This run uses the ASAP7 PDK with modified .lib files. The gates' delay, capacitance and power values were changed, so the results differ from those of the original ASAP7. The other PDK files (.lef, .gds, wire RC) are unchanged.

**src/rtl/adc_conv_sequencer.sv**
```systemverilog
// Conversion sequencer for an external ADC: issues start pulses on trigger or on a
// periodic timer, waits for the (asynchronous) done strobe and queues results in a FWFT FIFO.
module adc_conv_sequencer #(
  parameter int FIFO_DEPTH   = 4,
  parameter int START_CYCLES = 2
) (
  input  logic                          clk,
  input  logic                          rst_n,
  input  logic                          cfg_enable_in,
  input  logic                          cfg_continuous_in,
  input  logic [15:0]                   cfg_period_in,
  input  logic [15:0]                   cfg_timeout_in,
  input  logic                          trigger_in,
  output logic                          start_conversion_out,
  input  logic                          conversion_finished_in,
  input  logic [15:0]                   result_in,
  input  logic                          rd_en_in,
  output logic [15:0]                   rd_data_out,
  output logic                          fifo_empty_out,
  output logic                          fifo_full_out,
  output logic [$clog2(FIFO_DEPTH):0]   fifo_level_out,
  output logic                          overflow_out,
  output logic                          timeout_out,
  input  logic                          clear_flags_in,
  output logic                          busy_out
);

  localparam int DATA_W = 16;
  localparam int PTR_W  = $clog2(FIFO_DEPTH);
  localparam int LVL_W  = PTR_W + 1;
  localparam int SC_W   = (START_CYCLES > 1) ? $clog2(START_CYCLES) : 1;

  typedef enum logic [1:0] {
    S_IDLE,
    S_START,
    S_WAIT_DONE,
    S_CAPTURE
  } state_e;

  state_e            state_q, state_d;
  logic [SC_W-1:0]   start_cnt_q, start_cnt_d;
  logic [15:0]       period_cnt_q, period_cnt_d;
  logic [15:0]       tmo_cnt_q, tmo_cnt_d;
  logic              fin_meta_q, fin_sync_q, fin_prev_q;
  logic              done_edge;
  logic              tmo_hit;
  logic              capture;

  logic [PTR_W-1:0]  wr_ptr_q, wr_ptr_d;
  logic [PTR_W-1:0]  rd_ptr_q, rd_ptr_d;
  logic [LVL_W-1:0]  level_q, level_d;
  logic              overflow_q, overflow_d;
  logic              timeout_q, timeout_d;
  logic [DATA_W-1:0] mem_q [FIFO_DEPTH];

  logic              fifo_full, fifo_empty;
  logic              rd_ok, wr_ok, ovf_set;

  assign done_edge = fin_sync_q & ~fin_prev_q;

  // The period counter is loaded with period-1 so that, counting the START entry
  // cycle itself, consecutive starts land exactly cfg_period_in cycles apart.
  always_comb begin
    state_d      = state_q;
    start_cnt_d  = start_cnt_q;
    tmo_cnt_d    = tmo_cnt_q;
    period_cnt_d = (period_cnt_q != 16'd0) ? period_cnt_q - 16'd1 : 16'd0;
    tmo_hit      = 1'b0;
    capture      = 1'b0;

    case (state_q)
      S_IDLE: begin
        if (cfg_enable_in &&
            (trigger_in || (cfg_continuous_in && (period_cnt_q == 16'd0)))) begin
          state_d      = S_START;
          start_cnt_d  = '0;
          period_cnt_d = (cfg_period_in != 16'd0) ? cfg_period_in - 16'd1 : 16'd0;
        end
      end
      S_START: begin
        if (start_cnt_q == SC_W'(START_CYCLES - 1)) begin
          state_d   = S_WAIT_DONE;
          tmo_cnt_d = '0;
        end else begin
          start_cnt_d = start_cnt_q + SC_W'(1);
        end
      end
      S_WAIT_DONE: begin
        if (done_edge) begin
          state_d = S_CAPTURE;
        end else if ((cfg_timeout_in != 16'd0) &&
                     ((17'(tmo_cnt_q) + 17'd1) >= 17'(cfg_timeout_in))) begin
          tmo_hit = 1'b1;
          state_d = S_IDLE;
        end else begin
          tmo_cnt_d = tmo_cnt_q + 16'd1;
        end
      end
      S_CAPTURE: begin
        capture = 1'b1;
        state_d = S_IDLE;
      end
      default: state_d = S_IDLE;
    endcase
  end

  assign fifo_full  = (level_q == LVL_W'(FIFO_DEPTH));
  assign fifo_empty = (level_q == '0);

  // A read frees the slot in the same cycle, so a full FIFO still accepts a capture then.
  always_comb begin
    rd_ok    = rd_en_in & ~fifo_empty;
    wr_ok    = capture & (~fifo_full | rd_ok);
    ovf_set  = capture & fifo_full & ~rd_ok;
    wr_ptr_d = wr_ok ? wr_ptr_q + PTR_W'(1) : wr_ptr_q;
    rd_ptr_d = rd_ok ? rd_ptr_q + PTR_W'(1) : rd_ptr_q;
    level_d  = level_q;
    case ({wr_ok, rd_ok})
      2'b10:   level_d = level_q + LVL_W'(1);
      2'b01:   level_d = level_q - LVL_W'(1);
      default: level_d = level_q;
    endcase
    overflow_d = ovf_set | (overflow_q & ~clear_flags_in);
    timeout_d  = tmo_hit | (timeout_q & ~clear_flags_in);
  end

  always_ff @(posedge clk or negedge rst_n) begin
    if (!rst_n) begin
      state_q      <= S_IDLE;
      start_cnt_q  <= '0;
      period_cnt_q <= '0;
      tmo_cnt_q    <= '0;
      fin_meta_q   <= 1'b0;
      fin_sync_q   <= 1'b0;
      fin_prev_q   <= 1'b0;
      wr_ptr_q     <= '0;
      rd_ptr_q     <= '0;
      level_q      <= '0;
      overflow_q   <= 1'b0;
      timeout_q    <= 1'b0;
    end else begin
      state_q      <= state_d;
      start_cnt_q  <= start_cnt_d;
      period_cnt_q <= period_cnt_d;
      tmo_cnt_q    <= tmo_cnt_d;
      fin_meta_q   <= conversion_finished_in;
      fin_sync_q   <= fin_meta_q;
      fin_prev_q   <= fin_sync_q;
      wr_ptr_q     <= wr_ptr_d;
      rd_ptr_q     <= rd_ptr_d;
      level_q      <= level_d;
      overflow_q   <= overflow_d;
      timeout_q    <= timeout_d;
    end
  end

  // Storage is data only; validity comes from the reset pointers and level.
  always_ff @(posedge clk) begin
    if (wr_ok) begin
      mem_q[wr_ptr_q] <= result_in;
    end
  end

  assign start_conversion_out = (state_q == S_START);
  assign busy_out             = (state_q != S_IDLE);
  assign rd_data_out          = fifo_empty ? '0 : mem_q[rd_ptr_q];
  assign fifo_empty_out       = fifo_empty;
  assign fifo_full_out        = fifo_full;
  assign fifo_level_out       = level_q;
  assign overflow_out         = overflow_q;
  assign timeout_out          = timeout_q;

endmodule
```
**config.mk**
```make
export PLATFORM = asap7
export DESIGN_NAME = adc_conv_sequencer
export DESIGN_NICKNAME = d
export VERILOG_FILES = /design/src/rtl/adc_conv_sequencer.sv
export SDC_FILE = /design/constraint.sdc
export NUM_CORES = 1
export LEC_CHECK = 0
export ABC_CLOCK_PERIOD_IN_PS = 430
export BC_NLDM_LIB_FILES = /design/modified/asap7sc7p5t_AO_RVT_FF_nldm_211120.lib /design/modified/asap7sc7p5t_INVBUF_RVT_FF_nldm_220122.lib /design/modified/asap7sc7p5t_OA_RVT_FF_nldm_211120.lib /design/modified/asap7sc7p5t_SIMPLE_RVT_FF_nldm_211120.lib /design/modified/asap7sc7p5t_SEQ_RVT_FF_nldm_220123.lib
export BUFFER_PORTS_ARGS = -buffer_cell BUFx2_ASAP7_75t_R
export CAP_MARGIN = 20
export CORE_MARGIN = 1
export CORE_UTILIZATION = 60
export CORNER = BC
export DETAILED_ROUTE_END_ITERATION = 8
export PLACE_DENSITY = 0.83
export REMOVE_ABC_BUFFERS = 1
export SYNTH_ARGS = -nofsm -noshare
export SYNTH_HDL_FRONTEND = slang
export SYNTH_SLANG_ARGS = --single-unit
```
**constraint.sdc**
```tcl
# times in ps, capacitances in fF
create_clock -name clk -period 430 [get_ports clk]
set_clock_uncertainty 5 [all_clocks]
set_input_delay 86 -clock clk [delete_from_list [all_inputs] [get_ports clk]]
set_output_delay 86 -clock clk [all_outputs]
set_load 5 [all_outputs]
```
**asap7_excerpts/config.mk**
```make
# Some lines of asap7/config.mk
# A value set with ?= is a default, which the design's own settings replace.
export DONT_USE_CELLS          = *x1p*_ASAP7* *xp*_ASAP7*
export DONT_USE_CELLS          += SDF* ICG*
export IO_PLACER_H             ?= M4
export IO_PLACER_V             ?= M5
export MIN_ROUTING_LAYER       ?= M2
export MIN_CLK_ROUTING_LAYER   ?= M4
export MAX_ROUTING_LAYER       ?= M7
```
**asap7_excerpts/tech.lef**
```lef
# Some lines of asap7/lef/asap7_tech_1x_201209.lef
LAYER M1
  TYPE ROUTING ;
  DIRECTION VERTICAL ;
  PITCH 0.036 ;
  WIDTH 0.018 ;
END M1
LAYER M2
  TYPE ROUTING ;
  DIRECTION HORIZONTAL ;
  WIDTH 0.018 ;
  PITCH 0.045 0.036 ;
END M2
LAYER M3
  TYPE ROUTING ;
  DIRECTION VERTICAL ;
  PITCH 0.036 ;
  WIDTH 0.018 ;
END M3
LAYER M4
  TYPE ROUTING ;
  DIRECTION HORIZONTAL ;
  PITCH 0.048 ;
  WIDTH 0.024 ;
END M4
LAYER M5
  TYPE ROUTING ;
  DIRECTION VERTICAL ;
  PITCH 0.048 ;
  WIDTH 0.024 ;
END M5
LAYER M6
  TYPE ROUTING ;
  DIRECTION HORIZONTAL ;
  PITCH 0.064 ;
  WIDTH 0.032 ;
END M6
LAYER M7
  TYPE ROUTING ;
  DIRECTION VERTICAL ;
  PITCH 0.064 ;
  WIDTH 0.032 ;
  TYPE ROUTING ;
  DIRECTION VERTICAL ;
END M7
# Some lines of asap7/lef/asap7sc7p5t_28_R_1x_220121a.lef
SITE asap7sc7p5t
  CLASS CORE ;
  SIZE 0.054 BY 0.270 ;
END asap7sc7p5t
```
**asap7_excerpts/setRC.tcl**
```tcl
# Some lines of asap7/setRC.tcl
# Resistance in kohm and capacitance in fF, per um of wire. Final timing uses extracted values instead.
set_layer_rc -layer M2 -resistance 4.62311E-02 -capacitance 1.84542E-01
set_layer_rc -layer M3 -resistance 3.63251E-02 -capacitance 1.53955E-01
set_layer_rc -layer M4 -resistance 2.03083E-02 -capacitance 1.89434E-01
set_layer_rc -layer M5 -resistance 1.93005E-02 -capacitance 1.71593E-01
set_layer_rc -layer M6 -resistance 1.18619E-02 -capacitance 1.76146E-01
set_layer_rc -layer M7 -resistance 1.25311E-02 -capacitance 1.47030E-01
set_wire_rc -signal -resistance 3.23151E-02 -capacitance 1.73323E-01
set_wire_rc -clock -resistance 5.13971E-02 -capacitance 1.44549E-01
```
**asap7_excerpts/modified/cells.lib**
```liberty
/* Modified .lib (not the original ASAP7 values) */
/* An excerpt, not the whole library; the values are the modified ones that the flow read. Cells:
   for some kinds of gate, the type with the most instances after synthesis of the first run. Some
   cells of the worst setup path after layout of the first run are included. Some of that path's
   arcs have their delay table, with only the index points near the path's slews and loads. Of an
   arc's conditions, only those that set its delay on the path are kept. Further tables are
   examples, with their first few index points only. Units and nominal conditions, the same in each
   file, are given once. Everything else is left out. */
/* /design/modified/asap7sc7p5t_AO_RVT_FF_nldm_211120.lib (modified) */
library (asap7sc7p5t_AO_RVT_FF_nldm_211120) {
  delay_model : table_lookup;
  capacitive_load_unit (1,ff);
  leakage_power_unit : "1pW";
  time_unit : "1ps";
  voltage_unit : "1V";
  nom_voltage : 0.77;
  lu_table_template (delay_template_7x7_x1) {
    variable_1 : input_net_transition;
    variable_2 : total_output_net_capacitance;
  }
  power_lut_template (power_template_7x7_x1) {
    variable_1 : input_transition_time;
    variable_2 : total_output_net_capacitance;
  }
  cell (AO21x1_ASAP7_75t_R) {
    area : 0.08748;
    leakage_power () {
      value : 84.4756;
    }
    pin (Y) {
      direction : output;
      function : "(A1 * A2) + (B)";
      max_capacitance : 46.08;
      internal_power () {
        related_pin : "B";
        when : "(!A1 * !A2)";
        rise_power (power_template_7x7_x1) {
          index_1 ("5, 10");
          index_2 ("0.72, 1.44");
          values ( \
            "0.200546, 0.209981", \
            "0.190917, 0.19868" \
          );
        }
      }
    }
    pin (A1) {
      direction : input;
      capacitance : 0.682009;
    }
    pin (A2) {
      direction : input;
      capacitance : 0.69759;
    }
    pin (B) {
      direction : input;
      capacitance : 0.697909;
    }
  }
  cell (AO32x1_ASAP7_75t_R) {
    area : 0.11664;
    pin (Y) {
      direction : output;
      function : "(A1 * A2 * A3) + (B1 * B2)";
      max_capacitance : 46.08;
      timing () {
        related_pin : "A3";
        timing_sense : positive_unate;
        timing_type : combinational;
        when : "(A1 * A2 * B1 * !B2)";
        cell_fall (delay_template_7x7_x1) {
          index_1 ("5, 10, 20");
          index_2 ("1.44, 2.88");
          values ( \
            "33.2615, 38.8843", \
            "34.8824, 40.533", \
            "38.1845, 43.8236" \
          );
        }
      }
    }
    pin (A1) {
      direction : input;
      capacitance : 0.611526;
    }
    pin (A2) {
      direction : input;
      capacitance : 0.516711;
    }
    pin (A3) {
      direction : input;
      capacitance : 0.569193;
    }
    pin (B1) {
      direction : input;
      capacitance : 0.5345;
    }
    pin (B2) {
      direction : input;
      capacitance : 0.487398;
    }
  }
}
/* /design/modified/asap7sc7p5t_INVBUF_RVT_FF_nldm_220122.lib (modified) */
library (asap7sc7p5t_INVBUF_RVT_FF_nldm_211120) {
  lu_table_template (delay_template_7x7_x1) {
    variable_1 : input_net_transition;
    variable_2 : total_output_net_capacitance;
  }
  cell (BUFx2_ASAP7_75t_R) {
    area : 0.0729;
    leakage_power () {
      value : 91.3275;
    }
    pin (Y) {
      direction : output;
      function : "A";
      max_capacitance : 92.16;
      timing () {
        related_pin : "A";
        timing_sense : positive_unate;
        timing_type : combinational;
        cell_rise (delay_template_7x7_x1) {
          index_1 ("5, 10");
          index_2 ("1.44, 2.88");
          values ( \
            "14.5013, 17.1148", \
            "16.2437, 18.8505" \
          );
        }
      }
    }
    pin (A) {
      direction : input;
      capacitance : 0.646287;
    }
  }
  cell (INVx1_ASAP7_75t_R) {
    area : 0.04374;
    leakage_power () {
      value : 47.2935;
    }
    pin (Y) {
      direction : output;
      function : "!A";
      max_capacitance : 46.08;
      timing () {
        related_pin : "A";
        timing_sense : negative_unate;
        timing_type : combinational;
        cell_rise (delay_template_7x7_x1) {
          index_1 ("5, 10");
          index_2 ("0.72, 1.44, 2.88");
          values ( \
            "6.74396, 9.30826, 14.3296", \
            "8.66312, 11.4919, 16.4905" \
          );
        }
      }
    }
    pin (A) {
      direction : input;
      capacitance : 0.642693;
    }
  }
}
/* /design/modified/asap7sc7p5t_OA_RVT_FF_nldm_211120.lib (modified) */
library (asap7sc7p5t_OA_RVT_FF_nldm_211120) {
  lu_table_template (delay_template_7x7_x1) {
    variable_1 : input_net_transition;
    variable_2 : total_output_net_capacitance;
  }
  cell (OA211x2_ASAP7_75t_R) {
    area : 0.11664;
    leakage_power () {
      value : 163.706;
    }
    pin (Y) {
      direction : output;
      function : "(A1 * B * C) + (A2 * B * C)";
      max_capacitance : 92.16;
    }
    pin (A1) {
      direction : input;
      capacitance : 0.503284;
    }
    pin (A2) {
      direction : input;
      capacitance : 0.53049;
    }
    pin (B) {
      direction : input;
      capacitance : 0.406426;
    }
    pin (C) {
      direction : input;
      capacitance : 0.415953;
    }
  }
  cell (OAI22x1_ASAP7_75t_R) {
    area : 0.1458;
    pin (Y) {
      direction : output;
      function : "(!A1 * !A2) + (!B1 * !B2)";
      max_capacitance : 46.08;
      timing () {
        related_pin : "A2";
        timing_sense : negative_unate;
        timing_type : combinational;
        when : "(!A1 * B1 * !B2)";
        cell_rise (delay_template_7x7_x1) {
          index_1 ("80, 160");
          index_2 ("0.72, 1.44, 2.88");
          values ( \
            "14.2812, 17.4643, 22.7596", \
            "19.579, 23.5265, 30.2008" \
          );
        }
      }
    }
    pin (A1) {
      direction : input;
      capacitance : 1.11381;
    }
    pin (A2) {
      direction : input;
      capacitance : 1.24173;
    }
    pin (B1) {
      direction : input;
      capacitance : 1.02708;
    }
    pin (B2) {
      direction : input;
      capacitance : 1.16181;
    }
  }
}
/* /design/modified/asap7sc7p5t_SIMPLE_RVT_FF_nldm_211120.lib (modified) */
library (asap7sc7p5t_SIMPLE_RVT_FF_nldm_250407) {
  lu_table_template (delay_template_7x7) {
    variable_1 : input_net_transition;
    variable_2 : total_output_net_capacitance;
  }
  power_lut_template (power_template_7x7) {
    variable_1 : input_transition_time;
    variable_2 : total_output_net_capacitance;
  }
  cell (AND3x1_ASAP7_75t_R) {
    area : 0.08748;
    cell_leakage_power : 86.4063;
    leakage_power () {
      value : 86.4063;
    }
    pin (Y) {
      direction : output;
      function : "(A * B * C)";
      max_capacitance : 46.08;
      timing () {
        related_pin : "A";
        timing_sense : positive_unate;
        timing_type : combinational;
        cell_rise (delay_template_7x7) {
          index_1 ("5, 10");
          index_2 ("0.72, 1.44, 2.88");
          values ( \
            "11.5448, 13.4211, 16.625", \
            "12.4651, 14.331, 17.53" \
          );
        }
      }
    }
    pin (A) {
      direction : input;
      capacitance : 0.744787;
    }
    pin (B) {
      direction : input;
      capacitance : 0.69819;
    }
    pin (C) {
      direction : input;
      capacitance : 0.735775;
    }
  }
  cell (MAJx2_ASAP7_75t_R) {
    area : 0.13122;
    cell_leakage_power : 247.556;
    leakage_power () {
      value : 247.556;
    }
    pin (Y) {
      direction : output;
      function : "(A * B) + (A * C) + (B * C)";
      max_capacitance : 92.16;
      timing () {
        related_pin : "A";
        timing_sense : positive_unate;
        timing_type : combinational;
        cell_rise (delay_template_7x7) {
          index_1 ("5, 10");
          index_2 ("1.44, 2.88");
          values ( \
            "20.4299, 23.5907", \
            "22.2055, 25.3614" \
          );
        }
      }
    }
    pin (A) {
      direction : input;
      capacitance : 0.567677;
    }
    pin (B) {
      direction : input;
      capacitance : 1.0756;
    }
    pin (C) {
      direction : input;
      capacitance : 0.926272;
    }
  }
  cell (NAND2x1_ASAP7_75t_R) {
    area : 0.08748;
    cell_leakage_power : 83.9762;
    leakage_power () {
      value : 83.9762;
    }
    pin (Y) {
      direction : output;
      function : "(!A) + (!B)";
      max_capacitance : 46.08;
      timing () {
        related_pin : "B";
        timing_sense : negative_unate;
        timing_type : combinational;
        cell_rise (delay_template_7x7) {
          index_1 ("10, 20");
          index_2 ("0.72, 1.44, 2.88");
          values ( \
            "7.64779, 9.71806, 13.6124", \
            "9.84528, 12.5832, 16.9195" \
          );
        }
      }
    }
    pin (A) {
      direction : input;
      capacitance : 0.992662;
    }
    pin (B) {
      direction : input;
      capacitance : 0.994106;
    }
  }
  cell (NOR2x1_ASAP7_75t_R) {
    area : 0.08748;
    cell_leakage_power : 54.13;
    leakage_power () {
      value : 54.13;
    }
    pin (Y) {
      direction : output;
      function : "(!A * !B)";
      max_capacitance : 46.08;
      internal_power () {
        related_pin : "B";
        rise_power (power_template_7x7) {
          index_1 ("5, 10");
          index_2 ("0.72, 1.44, 2.88");
          values ( \
            "0.588605, 0.602207, 0.613148", \
            "0.573481, 0.584762, 0.599628" \
          );
        }
      }
    }
    pin (A) {
      direction : input;
      capacitance : 1.04586;
    }
    pin (B) {
      direction : input;
      capacitance : 1.06002;
    }
  }
  cell (NOR3x1_ASAP7_75t_R) {
    area : 0.16038;
    pin (Y) {
      direction : output;
      function : "(!A * !B * !C)";
      max_capacitance : 46.08;
      timing () {
        related_pin : "B";
        timing_sense : negative_unate;
        timing_type : combinational;
        cell_rise (delay_template_7x7) {
          index_1 ("40, 80, 160");
          index_2 ("2.88, 5.76, 11.52");
          values ( \
            "15.981, 22.5299, 34.1417", \
            "19.5325, 27.5454, 40.8839", \
            "23.918, 34.2786, 50.6671" \
          );
        }
      }
    }
    pin (A) {
      direction : input;
      capacitance : 1.37782;
    }
    pin (B) {
      direction : input;
      capacitance : 1.34063;
    }
    pin (C) {
      direction : input;
      capacitance : 1.30291;
    }
  }
  cell (OR3x1_ASAP7_75t_R) {
    area : 0.08748;
    cell_leakage_power : 87.368;
    leakage_power () {
      value : 87.368;
    }
    pin (Y) {
      direction : output;
      function : "(A) + (B) + (C)";
      max_capacitance : 46.08;
    }
    pin (A) {
      direction : input;
      capacitance : 0.568715;
    }
    pin (B) {
      direction : input;
      capacitance : 0.533473;
    }
    pin (C) {
      direction : input;
      capacitance : 0.562253;
    }
  }
  cell (OR4x2_ASAP7_75t_R) {
    area : 0.11664;
    pin (Y) {
      direction : output;
      function : "(A) + (B) + (C) + (D)";
      max_capacitance : 92.16;
      timing () {
        related_pin : "C";
        timing_sense : positive_unate;
        timing_type : combinational;
        cell_fall (delay_template_7x7) {
          index_1 ("20, 40, 80");
          index_2 ("1.44, 2.88, 5.76, 11.52, 23.04");
          values ( \
            "33.772, 37.0467, 42.2917, 50.8846, 65.7045", \
            "37.1491, 40.4303, 45.6838, 54.2735, 69.1358", \
            "42.4906, 45.891, 51.3268, 60.1022, 75.159" \
          );
        }
      }
    }
    pin (A) {
      direction : input;
      capacitance : 0.571549;
    }
    pin (B) {
      direction : input;
      capacitance : 0.534154;
    }
    pin (C) {
      direction : input;
      capacitance : 0.532164;
    }
    pin (D) {
      direction : input;
      capacitance : 0.547852;
    }
  }
  cell (TIEHIx1_ASAP7_75t_R) {
    area : 0.04374;
    cell_leakage_power : 1.16754;
    leakage_power () {
      value : 1.16754;
    }
    pin (H) {
      direction : output;
      function : "1";
    }
  }
  cell (XNOR2x2_ASAP7_75t_R) {
    area : 0.16038;
    cell_leakage_power : 191.413;
    leakage_power () {
      value : 191.413;
    }
    pin (Y) {
      direction : output;
      function : "(A * B) + (!A * !B)";
      max_capacitance : 92.16;
      timing () {
        related_pin : "B";
        timing_sense : negative_unate;
        timing_type : combinational;
        when : "!A";
        cell_fall (delay_template_7x7) {
          index_1 ("10, 20, 40, 80");
          index_2 ("1.44, 2.88, 5.76");
          values ( \
            "25.2449, 27.7827, 31.9481", \
            "27.117, 29.6561, 33.8309", \
            "29.707, 32.2228, 36.3617", \
            "33.3326, 35.8294, 39.9857" \
          );
        }
      }
    }
    pin (A) {
      direction : input;
      capacitance : 1.46102;
    }
    pin (B) {
      direction : input;
      capacitance : 1.36936;
    }
  }
}
/* /design/modified/asap7sc7p5t_SEQ_RVT_FF_nldm_220123.lib (modified) */
library (asap7sc7p5t_SEQ_RVT_FF_nldm_220123) {
  lu_table_template (delay_template_7x7) {
    variable_1 : input_net_transition;
    variable_2 : total_output_net_capacitance;
  }
  power_lut_template (passive_power_template_7x1) {
    variable_1 : input_transition_time;
  }
  cell (DFFASRHQNx1_ASAP7_75t_R) {
    area : 0.37908;
    pin (QN) {
      direction : output;
      function : "IQN";
      max_capacitance : 46.08;
      timing () {
        related_pin : "CLK";
        timing_sense : non_unate;
        timing_type : rising_edge;
        cell_fall (delay_template_7x7) {
          index_1 ("20, 40, 80");
          index_2 ("2.88, 5.76");
          values ( \
            "65.9178, 78.3417", \
            "71.2553, 83.6893", \
            "78.3656, 90.7938" \
          );
        }
      }
    }
    pin (CLK) {
      direction : input;
      capacitance : 0.548436;
    }
    pin (D) {
      direction : input;
      capacitance : 0.679538;
    }
    pin (RESETN) {
      direction : input;
      capacitance : 0.875171;
    }
    pin (SETN) {
      direction : input;
      capacitance : 1.26926;
    }
    ff (IQN,IQNN) {
      clear : "!SETN";
      clocked_on : "CLK";
      next_state : "!D";
      preset : "!RESETN";
    }
  }
  cell (DFFHQNx1_ASAP7_75t_R) {
    area : 0.2916;
    leakage_power () {
      value : 177.824;
    }
    pin (QN) {
      direction : output;
      function : "IQN";
      max_capacitance : 46.08;
    }
    pin (CLK) {
      direction : input;
      capacitance : 0.568991;
      internal_power () {
        when : "(!D * !QN)";
        fall_power (passive_power_template_7x1) {
          index_1 ("5, 10");
          values ( \
            "1.1314, 1.12227" \
          );
        }
      }
    }
    pin (D) {
      direction : input;
      capacitance : 0.677272;
    }
    ff (IQN,IQNN) {
      clocked_on : "CLK";
      next_state : "!D";
    }
  }
}
```
# results with the modified .lib
Yosys cells after proc, flatten, opt, wreduce, memory -nomap -nowiden
Memory sizes are Yosys's and may differ from the RTL's.
Cells that the tools add are included.
{"block": "word_totals", "reg_bits": 47, "ram_bits": 64, "in_bits": 56, "output_inout_bits": 25, "word_cells": 90, "n_memories": 1}
{"memory": "mem_q", "words": 4, "word_bits": 16, "read_ports": 1, "rd_clocked_by_memory_dff": 0, "write_ports": 1, "line": "54", "rtl": "logic [DATA_W-1:0] mem_q [FIFO_DEPTH];"}
{"block": "classes", "addsub": 9, "n_lt_le_gt_ge": 1, "eq_ne": 11, "mux": 24, "bitwise": 15, "reduce_logical": 17}
{"op": "$mux 16", "n": 8}
{"op": "$reduce_bool 16->1", "n": 3}
{"op": "$pmux 16 s2", "n": 1}
{"op": "$sub 16x1->16 const B", "n": 2}
{"op": "$add 16x1->17 const B", "n": 1}
{"op": "$ge 17x16->1", "n": 1}
{"op": "$add 16x1->16 const B", "n": 1}
{"op": "$logic_not 16->1", "n": 1}
{"op": "$mux 1", "n": 8}
{"op": "$mux 2", "n": 4}
{"op": "$pmux 2 s4", "n": 1}
{"op": "$reduce_bool 2->1", "n": 4}
{"op": "$and 1x1->1", "n": 7}
{"op": "$eq 2x2->1 const B", "n": 3}
{"op": "$ne 2x2->1 const B", "n": 3}
{"op": "$pmux 3 s2", "n": 1}
{"op": "$not 1->1", "n": 5}
{"op": "$add 2x1->2 const B", "n": 2}
{"op": "$eq 2x1->1 const B", "n": 2}
{"op": "$reduce_and 4->1", "n": 1}
{"op": "$add 3x1->3 const B", "n": 1}
{"op": "$eq 3x3->1 const B", "n": 1}
{"op": "$logic_and 1x1->1", "n": 3}
{"op": "$logic_not 3->1", "n": 1}
{"op": "10 further kinds", "n": 12}

Depth between registers and ports, before layout
Gate-level depths: netlist of the first run.
{"block": "depth", "depth_word": 7, "ltp_mapped": 13, "ltp_nobuf": 10}

Worst setup path before layout of the first run
No wires, ideal clock.
{"block": "synth_path", "kind": "in2reg", "startpoint": "input cfg_period_in[3]", "endpoint": "register period_cnt_q[13]", "setup_ps": 8.6, "t_arrival_ps": 352.5, "t_required_ps": 416.4, "path_slack_ps": 64.0, "stages": 10, "n_path_buf": 1, "path_cell_list": "OR4x1 -> OR3x2 -> OR2x2 -> OR3x1 -> OR2x2 -> OR3x2 -> OR3x1 -> OR3x2 -> BUFx6f -> AO32x1"}
{"block": "synth_via", "elab_chain_len": 4, "elab_cells_between_ends": 5, "cone_classes": "add/sub: 1; mux: 3; reduce/logical: 1"}
{"item": "from (decl)", "line": "11", "rtl": "input logic [15:0] cfg_period_in,"}
{"item": "$sub 16x1->16 / $reduce_bool 16->1 (equally long branches)", "line": "77", "rtl": "period_cnt_d = (cfg_period_in != 16'd0) ? cfg_period_in - 16'd1 : 16'd0;"}
{"item": "$mux 16 *", "line": "77"}
{"item": "$mux 16 *", "line": "73", "rtl": "if (cfg_enable_in &&"}
{"item": "$mux 16 *", "line": "71", "rtl": "case (state_q)"}
{"item": "net period_cnt_d[13]", "line": "42", "rtl": "logic [15:0] period_cnt_q, period_cnt_d;"}
{"item": "to (signal assigned)", "line": "144", "rtl": "period_cnt_q <= period_cnt_d;"}
{"item": "to (decl)", "line": "42"}
Mark *: on every way through the listed nets, which the timed path passes. The rest lies on a longest branch.
A chain may end at the register's enable or synchronous reset.

Worst setup path in the final report of the first run
{"block": "layout_path", "startpoint": "register tmo_cnt_q[6]", "endpoint": "register tmo_cnt_q[4]"}
{"block": "layout_via", "elab_chain_len": 5}
{"item": "from (decl)", "line": "43", "rtl": "logic [15:0] tmo_cnt_q, tmo_cnt_d;"}
{"item": "from (signal assigned)", "line": "145", "rtl": "tmo_cnt_q <= tmo_cnt_d;"}
{"item": "$add 16x1->17", "line": "92", "rtl": "((17'(tmo_cnt_q) + 17'd1) >= 17'(cfg_timeout_in))) begin"}
{"item": "$ge 17x16->1", "line": "92"}
{"item": "$logic_and 1x1->1", "line": "91", "rtl": "end else if ((cfg_timeout_in != 16'd0) &&"}
{"item": "$ne 2x2->1 (no source line)"}
{"item": "$reduce_and 4->1 (no source line)"}
No other way between the ends.

Use of the excerpt's cells after synthesis of the first run
{"cell": "AO21x1", "n": 81, "area_um2": 7.086}
{"cell": "NOR2x1", "n": 77, "area_um2": 6.736}
{"cell": "INVx1", "n": 73, "area_um2": 3.193}
{"cell": "DFFHQNx1", "n": 64, "area_um2": 18.662}
{"cell": "NAND2x1", "n": 55, "area_um2": 4.811}
{"cell": "DFFASRHQNx1", "n": 47, "area_um2": 17.817}
{"cell": "OA211x2", "n": 41, "area_um2": 4.782}
{"cell": "BUFx2", "n": 35, "area_um2": 2.552}
{"cell": "XNOR2x2", "n": 32, "area_um2": 5.132}
{"cell": "OR3x1", "n": 27, "area_um2": 2.362}
{"cell": "AND3x1", "n": 18, "area_um2": 1.575}
{"cell": "AO32x1", "n": 17, "area_um2": 1.983}
{"cell": "OAI22x1", "n": 9, "area_um2": 1.312}
{"cell": "NOR3x1", "n": 2, "area_um2": 0.321}
{"cell": "OR4x2", "n": 2, "area_um2": 0.233}
{"cell": "MAJx2", "n": 1, "area_um2": 0.131}
{"cell": "TIEHIx1", "n": 1, "area_um2": 0.044}
{"cell": "types not in the excerpt (21)", "n": 146, "area_um2": 16.038}
{"cell": "total", "n": 728, "area_um2": 94.770}

Cell delays on the worst setup path of the routed design of the first run
Loads are pin plus wire capacitance. Wire resistance can move a delay away from a plain table lookup.
{"block": "layout_launch", "kind": "reg2reg", "launch_clock_arrival_ps": 58.5}
{"cell": "DFFASRHQNx1", "pins": "CLK -> QN", "edges": "rise -> fall", "input_wire_delay_ps": 0.0, "input_slew_ps": 25.7, "fanout": 5, "load_fF": 3.80, "arc_delay_ps": 71.2}
{"cell": "OR4x2", "pins": "C -> Y", "edges": "fall -> fall", "input_wire_delay_ps": 0.5, "input_slew_ps": 41.9, "fanout": 7, "load_fF": 4.89, "arc_delay_ps": 44.1}
{"cell": "OR4x2", "pins": "C -> Y", "edges": "fall -> fall", "input_wire_delay_ps": 0.5, "input_slew_ps": 22.4, "fanout": 13, "load_fF": 12.24, "arc_delay_ps": 51.2}
{"cell": "NOR3x1", "pins": "B -> Y", "edges": "fall -> rise", "input_wire_delay_ps": 1.6, "input_slew_ps": 42.4, "fanout": 5, "load_fF": 5.18, "arc_delay_ps": 21.4}
{"cell": "XNOR2x2", "pins": "B -> Y", "edges": "rise -> fall", "input_wire_delay_ps": 0.4, "input_slew_ps": 35.5, "fanout": 1, "load_fF": 0.65, "arc_delay_ps": 27.7}
{"cell": "OA211x2", "pins": "A2 -> Y", "edges": "fall -> fall", "input_wire_delay_ps": 0.0, "input_slew_ps": 7.0, "fanout": 1, "load_fF": 0.66, "arc_delay_ps": 16.2}
{"cell": "AO32x1", "pins": "A3 -> Y", "edges": "fall -> fall", "input_wire_delay_ps": 0.0, "input_slew_ps": 7.0, "fanout": 2, "load_fF": 1.86, "arc_delay_ps": 35.5}
{"cell": "NAND2x1", "pins": "B -> Y", "edges": "fall -> rise", "input_wire_delay_ps": 0.1, "input_slew_ps": 19.6, "fanout": 1, "load_fF": 1.15, "arc_delay_ps": 11.4}
{"cell": "OA31x2", "pins": "A3 -> Y", "edges": "rise -> rise", "input_wire_delay_ps": 0.1, "input_slew_ps": 13.4, "fanout": 21, "load_fF": 18.49, "arc_delay_ps": 32.3}
{"cell": "NAND2x1", "pins": "B -> Y", "edges": "rise -> fall", "input_wire_delay_ps": 4.2, "input_slew_ps": 50.4, "fanout": 13, "load_fF": 17.94, "arc_delay_ps": 51.4}
{"cell": "OAI22x1", "pins": "A2 -> Y", "edges": "fall -> rise", "input_wire_delay_ps": 2.8, "input_slew_ps": 90.6, "fanout": 1, "load_fF": 0.86, "arc_delay_ps": 15.6}
{"block": "layout_capture", "t_arrival_ps": 446.9, "t_required_ps": 466.7, "path_slack_ps": 19.8}

# results with the modified .lib
==> results of run 1 <==
-- registers in the layout (all words and copies together) (netlist names) --
register and cells:
fifo_level_out 3, fin_meta_q 1, fin_prev_q 1, fin_sync_q 1
mem_q 64, overflow_out 1, period_cnt_q 16, rd_ptr_q 2
start_cnt_q 1, state_q 2, timeout_out 1, tmo_cnt_q 16
wr_ptr_q 2
-- worst min-delay path by stage --
stage                      startpoint                    to  cells after the start
2_1_floorplan    fin_meta_q$_DFF_PN0_  fin_sync_q$_DFF_PN0_                      1
3_3_place_gp     fin_meta_q$_DFF_PN0_  fin_sync_q$_DFF_PN0_                      1
3_5_place_dp     fin_meta_q$_DFF_PN0_  fin_sync_q$_DFF_PN0_                      1
4_1_cts        conversion_finished_in  fin_meta_q$_DFF_PN0_                      1
5_1_grt        conversion_finished_in  fin_meta_q$_DFF_PN0_                      1
6_report       conversion_finished_in  fin_meta_q$_DFF_PN0_                      1
-- worst reg2reg max path, stage by stage, from the launching register on --
cell	delay, ps
DFFASRHQNx1	71
OR4x2	45
OR4x2	52
NOR3x1	23
XNOR2x2	28
OA211x2	16
AO32x1	36
NAND2x1	11
OA31x2	32
NAND2x1	56
OAI22x1	18
-- cell usage in the layout, fill, tap and decap left out, types with 3 or more instances in the layout --
cell type	instances
OR3x1	27
OA211x2	41
BUFx3	12
OAI22x1	9
OAI21x1	16
OA22x2	4
TIEHIx1	47
OR2x2	17
DFFASRHQNx1	47
INVx1	74
AO21x1	81
AND3x1	18
BUFx6f	3
OR3x2	3
OR4x1	11
BUFx2	80
XNOR2x2	32
AO32x1	17
AOI21x1	5
NOR2x1	77
OR5x1	5
AND2x2	17
NAND2x1	55
DFFHQNx1	64
OA21x2	40
AND4x1	8
BUFx4	11
-- stage by stage --
step           setup WS (ps)  hold WS, ps  utilization
4_1_cts                 27.8         14.4        0.673
2_1_floorplan           30.5         35.9            -
6_report                19.8         15.1        0.673
5_1_grt                 14.2         11.3        0.673
3_5_place_dp            31.0         36.7        0.664
3_3_place_gp            34.5         36.4        0.664
-- layout make-up --
cell class / instances / area share
tie cells: 47 / 0.0196
clock inverters: 2 / 0.00125
multi-input cells: 503 / 0.494
inverters: 73 / 0.0305
flip-flops and latches: 111 / 0.348
repair buffers: 93 / 0.0676
well taps: 92 / 0.0256
clock buffers: 13 / 0.0129
-- power breakdown --
part	switching, uW	total (uW)	internal (uW)
clock	128	241	113
sequential	147	1130	978
combinational	425	1070	641
total	700	2430	1730
-- cells by family after synthesis --
| kind of cell | count (synthesis) | share of synthesized area |
|---|---|---|
| buffers and inverters | 113 | 0.0683 |
| other | 1 | 0.000462 |
| and+or+nand+nor | 243 | 0.232 |
| DFF | 111 | 0.385 |
| adders and majority gates | 1 | 0.00138 |
| xor gates and xnor gates | 34 | 0.0575 |
| AOI/OAI and AO/OA | 225 | 0.255 |
-- routing by layer --
metal	wire length [um]	up-vias
M6	0	0
M4	184	51
M1	-	2681
M5	40	0
M2	615	3688
M7	0	-
M3	884	369
==> impl_metrics.csv, run 1 <==
group,metric,value,unit
sta,report.final.slew_viol_count,0,
power_and_ir_drop,design_power_total,2430,uW
power_and_ir_drop,p_leak,0.0722,uW
sta,fin_crit,410,ps
cells_and_area,regArea,36.5,um2
worst_setup_path,crit_path_start,"tmo_cnt_q[6]$_DFFE_PN0P_",
drt,drt_iter0_drc,171,
worst_setup_path,path_cells,"OR4x2 > OR4x2 > NOR3x1 > XNOR2x2 > OA211x2 > AO32x1 > NAND2x1 > OA31x2 > NAND2x1 > OAI22x1",
die,io_pins,81,
logic_synthesis,synth_top_area_share,0.197,
worst_setup_path,r2r_slack,20,ps
die,die_h,14.6,um
grt,grt_start_max_net_pins,48,
grt,grt_pass1_wl,2.86,mm
grt,use_m3,0.214,
logic_synthesis,yosysMostFrequentCell,"AO21x1",
drt,postRouteAntennaNets,0,
die,core_area,156,um2
worst_setup_path,cp_slowest_stage_delay,71,ps
worst_setup_path,endpoint,"tmo_cnt_q[4]$_DFFE_PN0P_",
grt,grtUsagem2,0.222,
place,place.detailed.hpwl,1.26,mm
cells_and_area,synthToLayoutAreaGrowth,10.5,%
sta,hold_viol_final,0,
cells_and_area,drive_above_1_share,0.323,
worst_setup_path,endpoint_kind,"flip-flop",
place,port_buffers,80,
cells_and_area,fin_cells,934,
worst_setup_path,critPathBufInv,0,
logic_synthesis,ys_seq_area_frac,0.385,
worst_setup_path,crit_cells,10,
cells_and_area,fin_nets,894,
sta,fin_crit_sh,0.954,
drt,drt_wl_total,1.73,mm
clocking,clk_pin_slew,26,ps
logic_synthesis,synthCells,728,
logic_synthesis,yosysTopAreaCell,"DFFHQNx1",
clocking,cts-hold-fix-buffers,0,
sta,max_freq,2.44,GHz
worst_setup_path,start_kind,"flip-flop",
logic_synthesis,ys.flop_type,"DFFHQNx1",
worst_setup_path,r2r_start,"tmo_cnt_q[6]$_DFFE_PN0P_",
cells_and_area,fillers,822,
worst_setup_path,r2r_cells,10,
place,dpl_cell_area,103,um2
drt,dr.pass1.iters,4,
clocking,htreeDepth,3,
clocking,cts.sinks,111,
grt,grt_use_m4,0.0359,
sta,tightestPinTransition,191,ps
drt,wl_per_cell,1.85,um
logic_synthesis,avgSynthCellArea,0.130,um2
run,maxCapViolations,0,
logic_synthesis,synth_async_sr_flop_share,0.423,
clocking,clk_latency,59,ps
logic_synthesis,netlist_area,94.8,um2
sta,rsz0062_at_grt,"false",
die,dieWidth,14.6,um
clocking,postCtsSetupBuffers,0,
sta,tns,0,ps
power_and_ir_drop,irDropWorstVdd,5.68,mV
clocking,cts_made_buffers,9,
cells_and_area,finalInstanceArea,105,um2
die,placement_rows,46,
logic_synthesis,yosysUniqueCellTypes,38,
place,place_inst,919,
clocking,root_buffer,"BUFx4",
logic_synthesis,synth_top_cells_by_area,"DFFHQNx1 20%, DFFASRHQNx1 19%, AO21x1 7.5%",
worst_hold_path,min_path_type,"in2reg",
worst_setup_path,crit_slowest_cell,"DFFASRHQNx1",
grt,first_global_vias,6439,
worst_setup_path,path_max_fanout,21,
logic_synthesis,synth_seq_cells,111,
logic_synthesis,yosys_warnings,1,
clocking,cts_tree,"built",
drt,via_count,6789,
grt,grt-busiest-layer,"M2",
grt,grt_use_total,0.101,
die,initial_core_util,0.609,
sta,setup_viol,0,
power_and_ir_drop,power_density,23200,mW/mm2
logic_synthesis,synth_common_cells,"81 x AO21x1, 77 x NOR2x1, 73 x INVx1",
grt,grt.overflow.total,0,
clocking,cts_buffer_depth,2,
worst_setup_path,cp.required,467,ps
place,globalplace.congestion,0.592,
worst_setup_path,arrival,447,ps
drt,route.detailed.drc,0,
clocking,ctsResizeCount,0,
worst_setup_path,critPathKind,"reg2reg",
drt,drt-vias-per-instance,7.27,
sta,slew_headroom,0.405,
worst_setup_path,crit_family,"simple AND/OR/NAND/NOR gates",
die,die-area,212,um2
worst_setup_path,r2r_end,"tmo_cnt_q[4]$_DFFE_PN0P_",
cells_and_area,antennaDiodeCount,0,
status,outcome,"completed",
cells_and_area,multi_input_area,51.8,um2
(Power assumes the default switching activity.)
==> run 2, diff against run 1 <==
--- a/config.mk
+++ b/config.mk
@@ -9,7 +9,7 @@
 export BC_NLDM_LIB_FILES = /design/modified/asap7sc7p5t_AO_RVT_FF_nldm_211120.lib /design/modified/asap7sc7p5t_INVBUF_RVT_FF_nldm_220122.lib /design/modified/asap7sc7p5t_OA_RVT_FF_nldm_211120.lib /design/modified/asap7sc7p5t_SIMPLE_RVT_FF_nldm_211120.lib /design/modified/asap7sc7p5t_SEQ_RVT_FF_nldm_220123.lib
 export BUFFER_PORTS_ARGS = -buffer_cell BUFx2_ASAP7_75t_R
 export CAP_MARGIN = 20
-export CORE_MARGIN = 1
+export CORE_MARGIN = 1.2
 export CORE_UTILIZATION = 60
 export CORNER = BC
 export DETAILED_ROUTE_END_ITERATION = 8
# results with the modified .lib
==> run 2 against run 1 <==
Sequential share of layout area is 0.078 points higher. Combinational power about the same. Final area decreased by 0.22%. Total power fell by 0.32%. Hold slack got worse by 0.27 ps. Routed wire length grew 0.29%. Cell count shrank 0.21%. Clock power fell by 2%. Critical path depth stayed put. Via count hardly changed. Critical endpoint is now tmo_cnt_q[8]$_DFFE_PN0P_. Largest cell class unchanged.
==> impl_metrics.csv, run 2 (same netlist as run 1, synthesis figures left out) <==
group,metric,value,unit
power_and_ir_drop,p_clk_frac,0.097,
clocking,clk_pin_slew,27,ps
power_and_ir_drop,irDropWorstVdd,6.10,mV
worst_setup_path,r2r_start,"tmo_cnt_q[6]$_DFFE_PN0P_",
worst_setup_path,path_max_fanout,21,
cells_and_area,regMostFlops,"mem_q",
sta,hold_viol_final,0,
place,globalplace.congestion,0.576,
cells_and_area,final_cell_mix,"81 x AO21x1, 80 x BUFx2, 77 x NOR2x1, 75 x INVx1, 64 x DFFHQNx1",
clocking,clk_latency,59,ps
worst_hold_path,hp-start,"conversion_finished_in",
sta,fin_crit,413,ps
clocking,postCtsSetupBuffers,0,
grt,first_global_vias,6379,
sta,max_freq,2.42,GHz
clocking,htreeDepth,3,
cells_and_area,largest_register_ffs,64,
die,die-area,224,um2
clocking,ctsResizeCount,0,
sta,report.final.slew_viol_count,0,
place,place.detailed.hpwl,1.27,mm
worst_hold_path,min_to,"fin_meta_q$_DFF_PN0_",
cells_and_area,synthToLayoutAreaGrowth,10.3,%
cells_and_area,final_common_cell,"AO21x1",
power_and_ir_drop,design_power_total,2430,uW
grt,grt.overflow.total,0,
worst_setup_path,endpoint_kind,"flip-flop",
power_and_ir_drop,switching_power,703,uW
cells_and_area,fillers,779,
cells_and_area,antennaDiodeCount,0,
drt,drt-vias-per-instance,7.29,
run,maxCapViolations,0,
sta,whs,14.8,ps
power_and_ir_drop,seqPwrFrac,0.460,
die,core_area,152,um2
cells_and_area,reg_top3,"mem_q (64), period_cnt_q (16), tmo_cnt_q (16)",
grt,grt_use_total,0.0943,
drt,drt_wl_total,1.73,mm
worst_setup_path,arrival,449,ps
power_and_ir_drop,switching_share,0.290,
sta,tightestPinTransition,195,ps
power_and_ir_drop,p_int,1720,uW
sta,setup_slack,17.1,ps
die,die_h,15.0,um
worst_setup_path,r2r_end,"tmo_cnt_q[8]$_DFFE_PN0P_",
drt,wl_per_cell,1.86,um
sta,setup_viol,0,
drt,route.m3.wl,849,um
die,dieWidth,15.0,um
die,placement_rows,45,
clocking,cts_made_buffers,9,
drt,drt_iter0_drc,221,
cells_and_area,drive_above_1_share,0.322,
worst_setup_path,cp.required,466,ps
worst_setup_path,r2r_slack,17,ps
status,outcome,"completed",
drt,route.detailed.drc,0,
power_and_ir_drop,power_density,23200,mW/mm2
worst_hold_path,holdPathStages,1,
power_and_ir_drop,comb_power_share,0.442,
die,initial_core_util,0.625,
clocking,cts.sinks,111,
place,dpl_cell_area,103,um2
cells_and_area,finalInstanceArea,105,um2
drt,dr_wl_m4,181,um
clocking,cts_tree,"built",
clocking,cts_buffer_depth,2,
place,port_buffers,80,
grt,grt_start_max_net_pins,67,
worst_hold_path,min_path_type,"in2reg",
drt,drt-m2-wl,638,um
sta,slew_headroom,0.392,
drt,via_count,6795,
sta,tns,0,ps
sta,fin_crit_sh,0.960,
drt,dr.pass1.iters,4,
cells_and_area,fin_nets,893,
worst_setup_path,critPathKind,"reg2reg",
worst_setup_path,r2r_cells,10,
worst_setup_path,start_kind,"flip-flop",
clocking,root_buffer,"BUFx4",
power_and_ir_drop,p_leak,0.0720,uW
place,pre_cts_slack,28.5,ps
clocking,cts-hold-fix-buffers,0,
die,io_pins,81,
sta,rsz0062_at_grt,"false",
drt,postRouteAntennaNets,0,
grt,grt_pass1_wl,2.85,mm
## run 2: changes by cell type in the layout (fill, tap and decap cells not counted), sizes merged
cell  previous run  this run
INV             75        78
BUF            106       103
## run 2: worst max path at each step
stage	startpoint	to	slack, ps	cells after the start
after floorplan	tmo_cnt_q[1]$_DFFE_PN0P_	tmo_cnt_q[6]$_DFFE_PN0P_	30	10
after global placement	tmo_cnt_q[6]$_DFFE_PN0P_	tmo_cnt_q[8]$_DFFE_PN0P_	35	10
after detailed placement	tmo_cnt_q[6]$_DFFE_PN0P_	tmo_cnt_q[7]$_DFFE_PN0P_	28	10
after CTS	tmo_cnt_q[6]$_DFFE_PN0P_	tmo_cnt_q[8]$_DFFE_PN0P_	23	10
after global routing	tmo_cnt_q[6]$_DFFE_PN0P_	tmo_cnt_q[8]$_DFFE_PN0P_	5	10
final	tmo_cnt_q[6]$_DFFE_PN0P_	tmo_cnt_q[8]$_DFFE_PN0P_	17	10
## run 2: cell type report
type | count | area (um2) | area share
tap | 90 | 2.62 | 0.0251
multi-input combinational | 503 | 51.8 | 0.495
inverter | 73 | 3.19 | 0.0305
clock inverter | 5 | 0.365 | 0.00349
tie | 47 | 2.06 | 0.0197
clock buffer | 11 | 1.15 | 0.0110
timing repair buffer | 92 | 6.88 | 0.0658
sequential | 111 | 36.5 | 0.349
## run 2: worst max-delay path: stages (launching register included)
cell and delay, ps:
DFFASRHQNx1 72, OR4x2 45, OR4x2 51, NOR3x1 21, XNOR2x2 28, OA211x2 16, AO32x1 35, NAND2x1 12
OA31x2 33, NAND2x1 50, OAI22x1 18
## run 2: power groups by stage
stage	sequential (uW)	combinational [uW]	clock [uW]
finish	1120	1070	236
global route	1130	1110	250
CTS	1120	1070	239
detailed placement	1140	1070	0
global placement	1130	1050	0
floorplan	1170	881	0
## run 2: layer usage
layer / vias to the layer above / track usage / share of wire
M6: 0 / 0 / 0
M4: 57 / 0.0303 / 0.10
M5: 0 / 0.0254 / 0.035
M2: 3673 / 0.213 / 0.37
M1: 2680 / - / -
M3: 385 / 0.190 / 0.49
M7: - / 0 / 0
## run 2: stage by stage
step,instances,utilization
after detailed placement,916,0.680
after global routing,932,0.690
after floorplan,734,-
final,932,0.690
after CTS,932,0.690
after global placement,916,0.680
==> run 3, diff against run 2 <==
--- a/config.mk
+++ b/config.mk
@@ -5,7 +5,7 @@
 export SDC_FILE = /design/constraint.sdc
 export NUM_CORES = 1
 export LEC_CHECK = 0
-export ABC_CLOCK_PERIOD_IN_PS = 430
+export ABC_CLOCK_PERIOD_IN_PS = 380
 export BC_NLDM_LIB_FILES = /design/modified/asap7sc7p5t_AO_RVT_FF_nldm_211120.lib /design/modified/asap7sc7p5t_INVBUF_RVT_FF_nldm_220122.lib /design/modified/asap7sc7p5t_OA_RVT_FF_nldm_211120.lib /design/modified/asap7sc7p5t_SIMPLE_RVT_FF_nldm_211120.lib /design/modified/asap7sc7p5t_SEQ_RVT_FF_nldm_220123.lib
 export BUFFER_PORTS_ARGS = -buffer_cell BUFx2_ASAP7_75t_R
 export CAP_MARGIN = 20
==> constraint.sdc (replaced) <==
# times in ps, capacitances in fF
create_clock -name clk -period 380 [get_ports clk]
set_clock_uncertainty 5 [all_clocks]
set_input_delay 76 -clock clk [delete_from_list [all_inputs] [get_ports clk]]
set_output_delay 76 -clock clk [all_outputs]
set_load 5 [all_outputs]
# results with the modified .lib
==> run 3 against run 2 <==
Die area stayed put. Final area is 1.3% higher. Clock power is 15% higher. Sequential power is 13% higher. Register-to-register slack worse by 8 ps.
==> impl_metrics.csv, run 3 (same netlist as run 1, synthesis figures left out) <==
group,metric,value,unit
sta,hold_viol_final,0,
run,maxCapViolations,0,
clocking,clk_pin_slew,28,ps
clocking,cts_made_buffers,9,
die,io_pins,81,
worst_setup_path,r2r_cells,12,
sta,report.final.slew_viol_count,0,
grt,grt_use_total,0.0976,
sta,slew_headroom,0.360,
clocking,cts_tree,"built",
cells_and_area,largest_register_ffs,64,
cells_and_area,regArea,36.5,um2
cells_and_area,antennaDiodeCount,0,
cells_and_area,final_cell_mix,"81 x AO21x1, 80 x BUFx2, 77 x NOR2x1, 74 x INVx1, 64 x DFFHQNx1",
die,placement_rows,45,
drt,drt_iter0_drc,195,
place,port_buffers,80,
drt,postRouteAntennaNets,0,
power_and_ir_drop,p_leak,0.0739,uW
worst_hold_path,hp-start,"conversion_finished_in",
drt,dr.pass1.iters,4,
worst_setup_path,path_max_fanout,16,
grt,first_global_vias,6506,
sta,tightestPinTransition,205,ps
cells_and_area,fillers,821,
cells_and_area,regMostFlops,"mem_q",
drt,wl_per_cell,1.90,um
cells_and_area,fin_nets,903,
die,core_area,152,um2
worst_setup_path,r2r_end,"tmo_cnt_q[5]$_DFFE_PN0P_",
place,globalplace.congestion,0.562,
worst_hold_path,min_to,"fin_meta_q$_DFF_PN0_",
drt,drt-vias-per-instance,7.24,
sta,setup_slack,8.94,ps
sta,max_freq,2.70,GHz
worst_setup_path,arrival,409,ps
grt,grt_start_max_net_pins,67,
place,pre_cts_slack,4.62,ps
cells_and_area,finalInstanceArea,106,um2
drt,drt_wl_total,1.79,mm
place,place_inst,926,
die,die_h,15.0,um
grt,grt.overflow.total,0,
clocking,cts.sinks,111,
worst_setup_path,start_kind,"flip-flop",
status,outcome,"completed",
clocking,root_buffer,"BUFx4",
die,initial_core_util,0.625,
place,place.detailed.hpwl,1.31,mm
grt,grt_pass1_wl,2.94,mm
worst_hold_path,holdPathStages,1,
worst_setup_path,cp.required,418,ps
die,dieWidth,15.0,um
worst_setup_path,critPathKind,"reg2reg",
drt,via_count,6816,
cells_and_area,fin_cells,942,
clocking,htreeDepth,3,
worst_setup_path,endpoint_kind,"flip-flop",
sta,fin_crit,371,ps
worst_hold_path,min_path_type,"in2reg",
cells_and_area,multi_input_area,51.8,um2
power_and_ir_drop,design_power_total,2760,uW
cells_and_area,final_common_cell,"AO21x1",
sta,setup_viol,0,
cells_and_area,reg_top3,"mem_q (64), period_cnt_q (16), tmo_cnt_q (16)",
cells_and_area,drive_above_1_share,0.333,
sta,fin_crit_sh,0.976,
cells_and_area,synthToLayoutAreaGrowth,11.7,%
drt,route.detailed.drc,0,
clocking,cts_buffer_depth,2,
power_and_ir_drop,power_density,26000,mW/mm2
place,dpl_cell_area,104,um2
die,die-area,224,um2
clocking,clk_latency,59,ps
worst_setup_path,r2r_slack,9,ps
worst_setup_path,r2r_start,"tmo_cnt_q[0]$_DFFE_PN0P_",
sta,tns,0,ps
power_and_ir_drop,irDropWorstVdd,7.06,mV
## run 3: changes by cell type in the layout (fill, tap and decap cells not counted), sizes merged
cell and change:
CKINVDC +1, BUF +9
## run 3: worst max path at each step
stage / slack [ps] / from / cells past startpoint / endpoint
final: 9 / tmo_cnt_q[0]$_DFFE_PN0P_ / 12 / tmo_cnt_q[5]$_DFFE_PN0P_
after global routing: -0.07 / tmo_cnt_q[0]$_DFFE_PN0P_ / 12 / tmo_cnt_q[5]$_DFFE_PN0P_
after CTS: 2 / tmo_cnt_q[6]$_DFFE_PN0P_ / 10 / tmo_cnt_q[9]$_DFFE_PN0P_
after detailed placement: 5 / tmo_cnt_q[6]$_DFFE_PN0P_ / 10 / tmo_cnt_q[6]$_DFFE_PN0P_
after global placement: 13 / tmo_cnt_q[7]$_DFFE_PN0P_ / 10 / tmo_cnt_q[6]$_DFFE_PN0P_
after floorplan: -20 / tmo_cnt_q[1]$_DFFE_PN0P_ / 10 / tmo_cnt_q[6]$_DFFE_PN0P_
## run 3: final cells by class
class                      instances  area share
sequential                       111       0.344
inverter                          73      0.0302
timing repair buffer             102      0.0749
tap                               90      0.0248
multi-input combinational        503       0.490
tie                               47      0.0194
clock inverter                     6     0.00661
clock buffer                      10      0.0101
## run 3: timing repair
action                     4_1_cts  5_1_grt
setup endpoints to repair        0       14
hold endpoints to repair         0        0
hold buffers                     0        0
resized for setup                0        2
setup buffers                    0        0
## run 3: layer usage
layer  part of all wire  vias to the layer above  track usage  routed length (um)
M7                    0                        -            0                   0
M6                    0                        0            0                   0
M5                0.031                        0       0.0248                  56
M4                 0.10                       58       0.0287                 187
M3                 0.51                      393        0.206                 915
M2                 0.35                     3665        0.213                 627
M1                    -                     2700            -                   -
## run 3: critical path: stages (launching register included)
cell         delay (ps)
DFFASRHQNx1          61
BUFx3                25
OR5x1                42
NOR2x1               15
XNOR2x2              26
AO221x1              29
OR4x1                27
AO31x2               23
AND2x2               12
OA31x2               24
BUFx3                28
OAI21x1               5
AO21x2               23
## run 3: stage by stage
| stage | hold WS (ps) | util |
|---|---|---|
| 2_1_floorplan | 35.9 | - |
| 3_3_place_gp | 37.6 | 0.687 |
| 3_5_place_dp | 38.2 | 0.687 |
| 4_1_cts | 3.53 | 0.698 |
| 5_1_grt | 0.958 | 0.699 |
| 6_report | 4.11 | 0.699 |
## run 3: where the power goes
part | switching [uW] | internal (uW) | total, uW
Clock | 158 | 114 | 272
Sequential | 156 | 1110 | 1260
Combinational | 494 | 726 | 1220
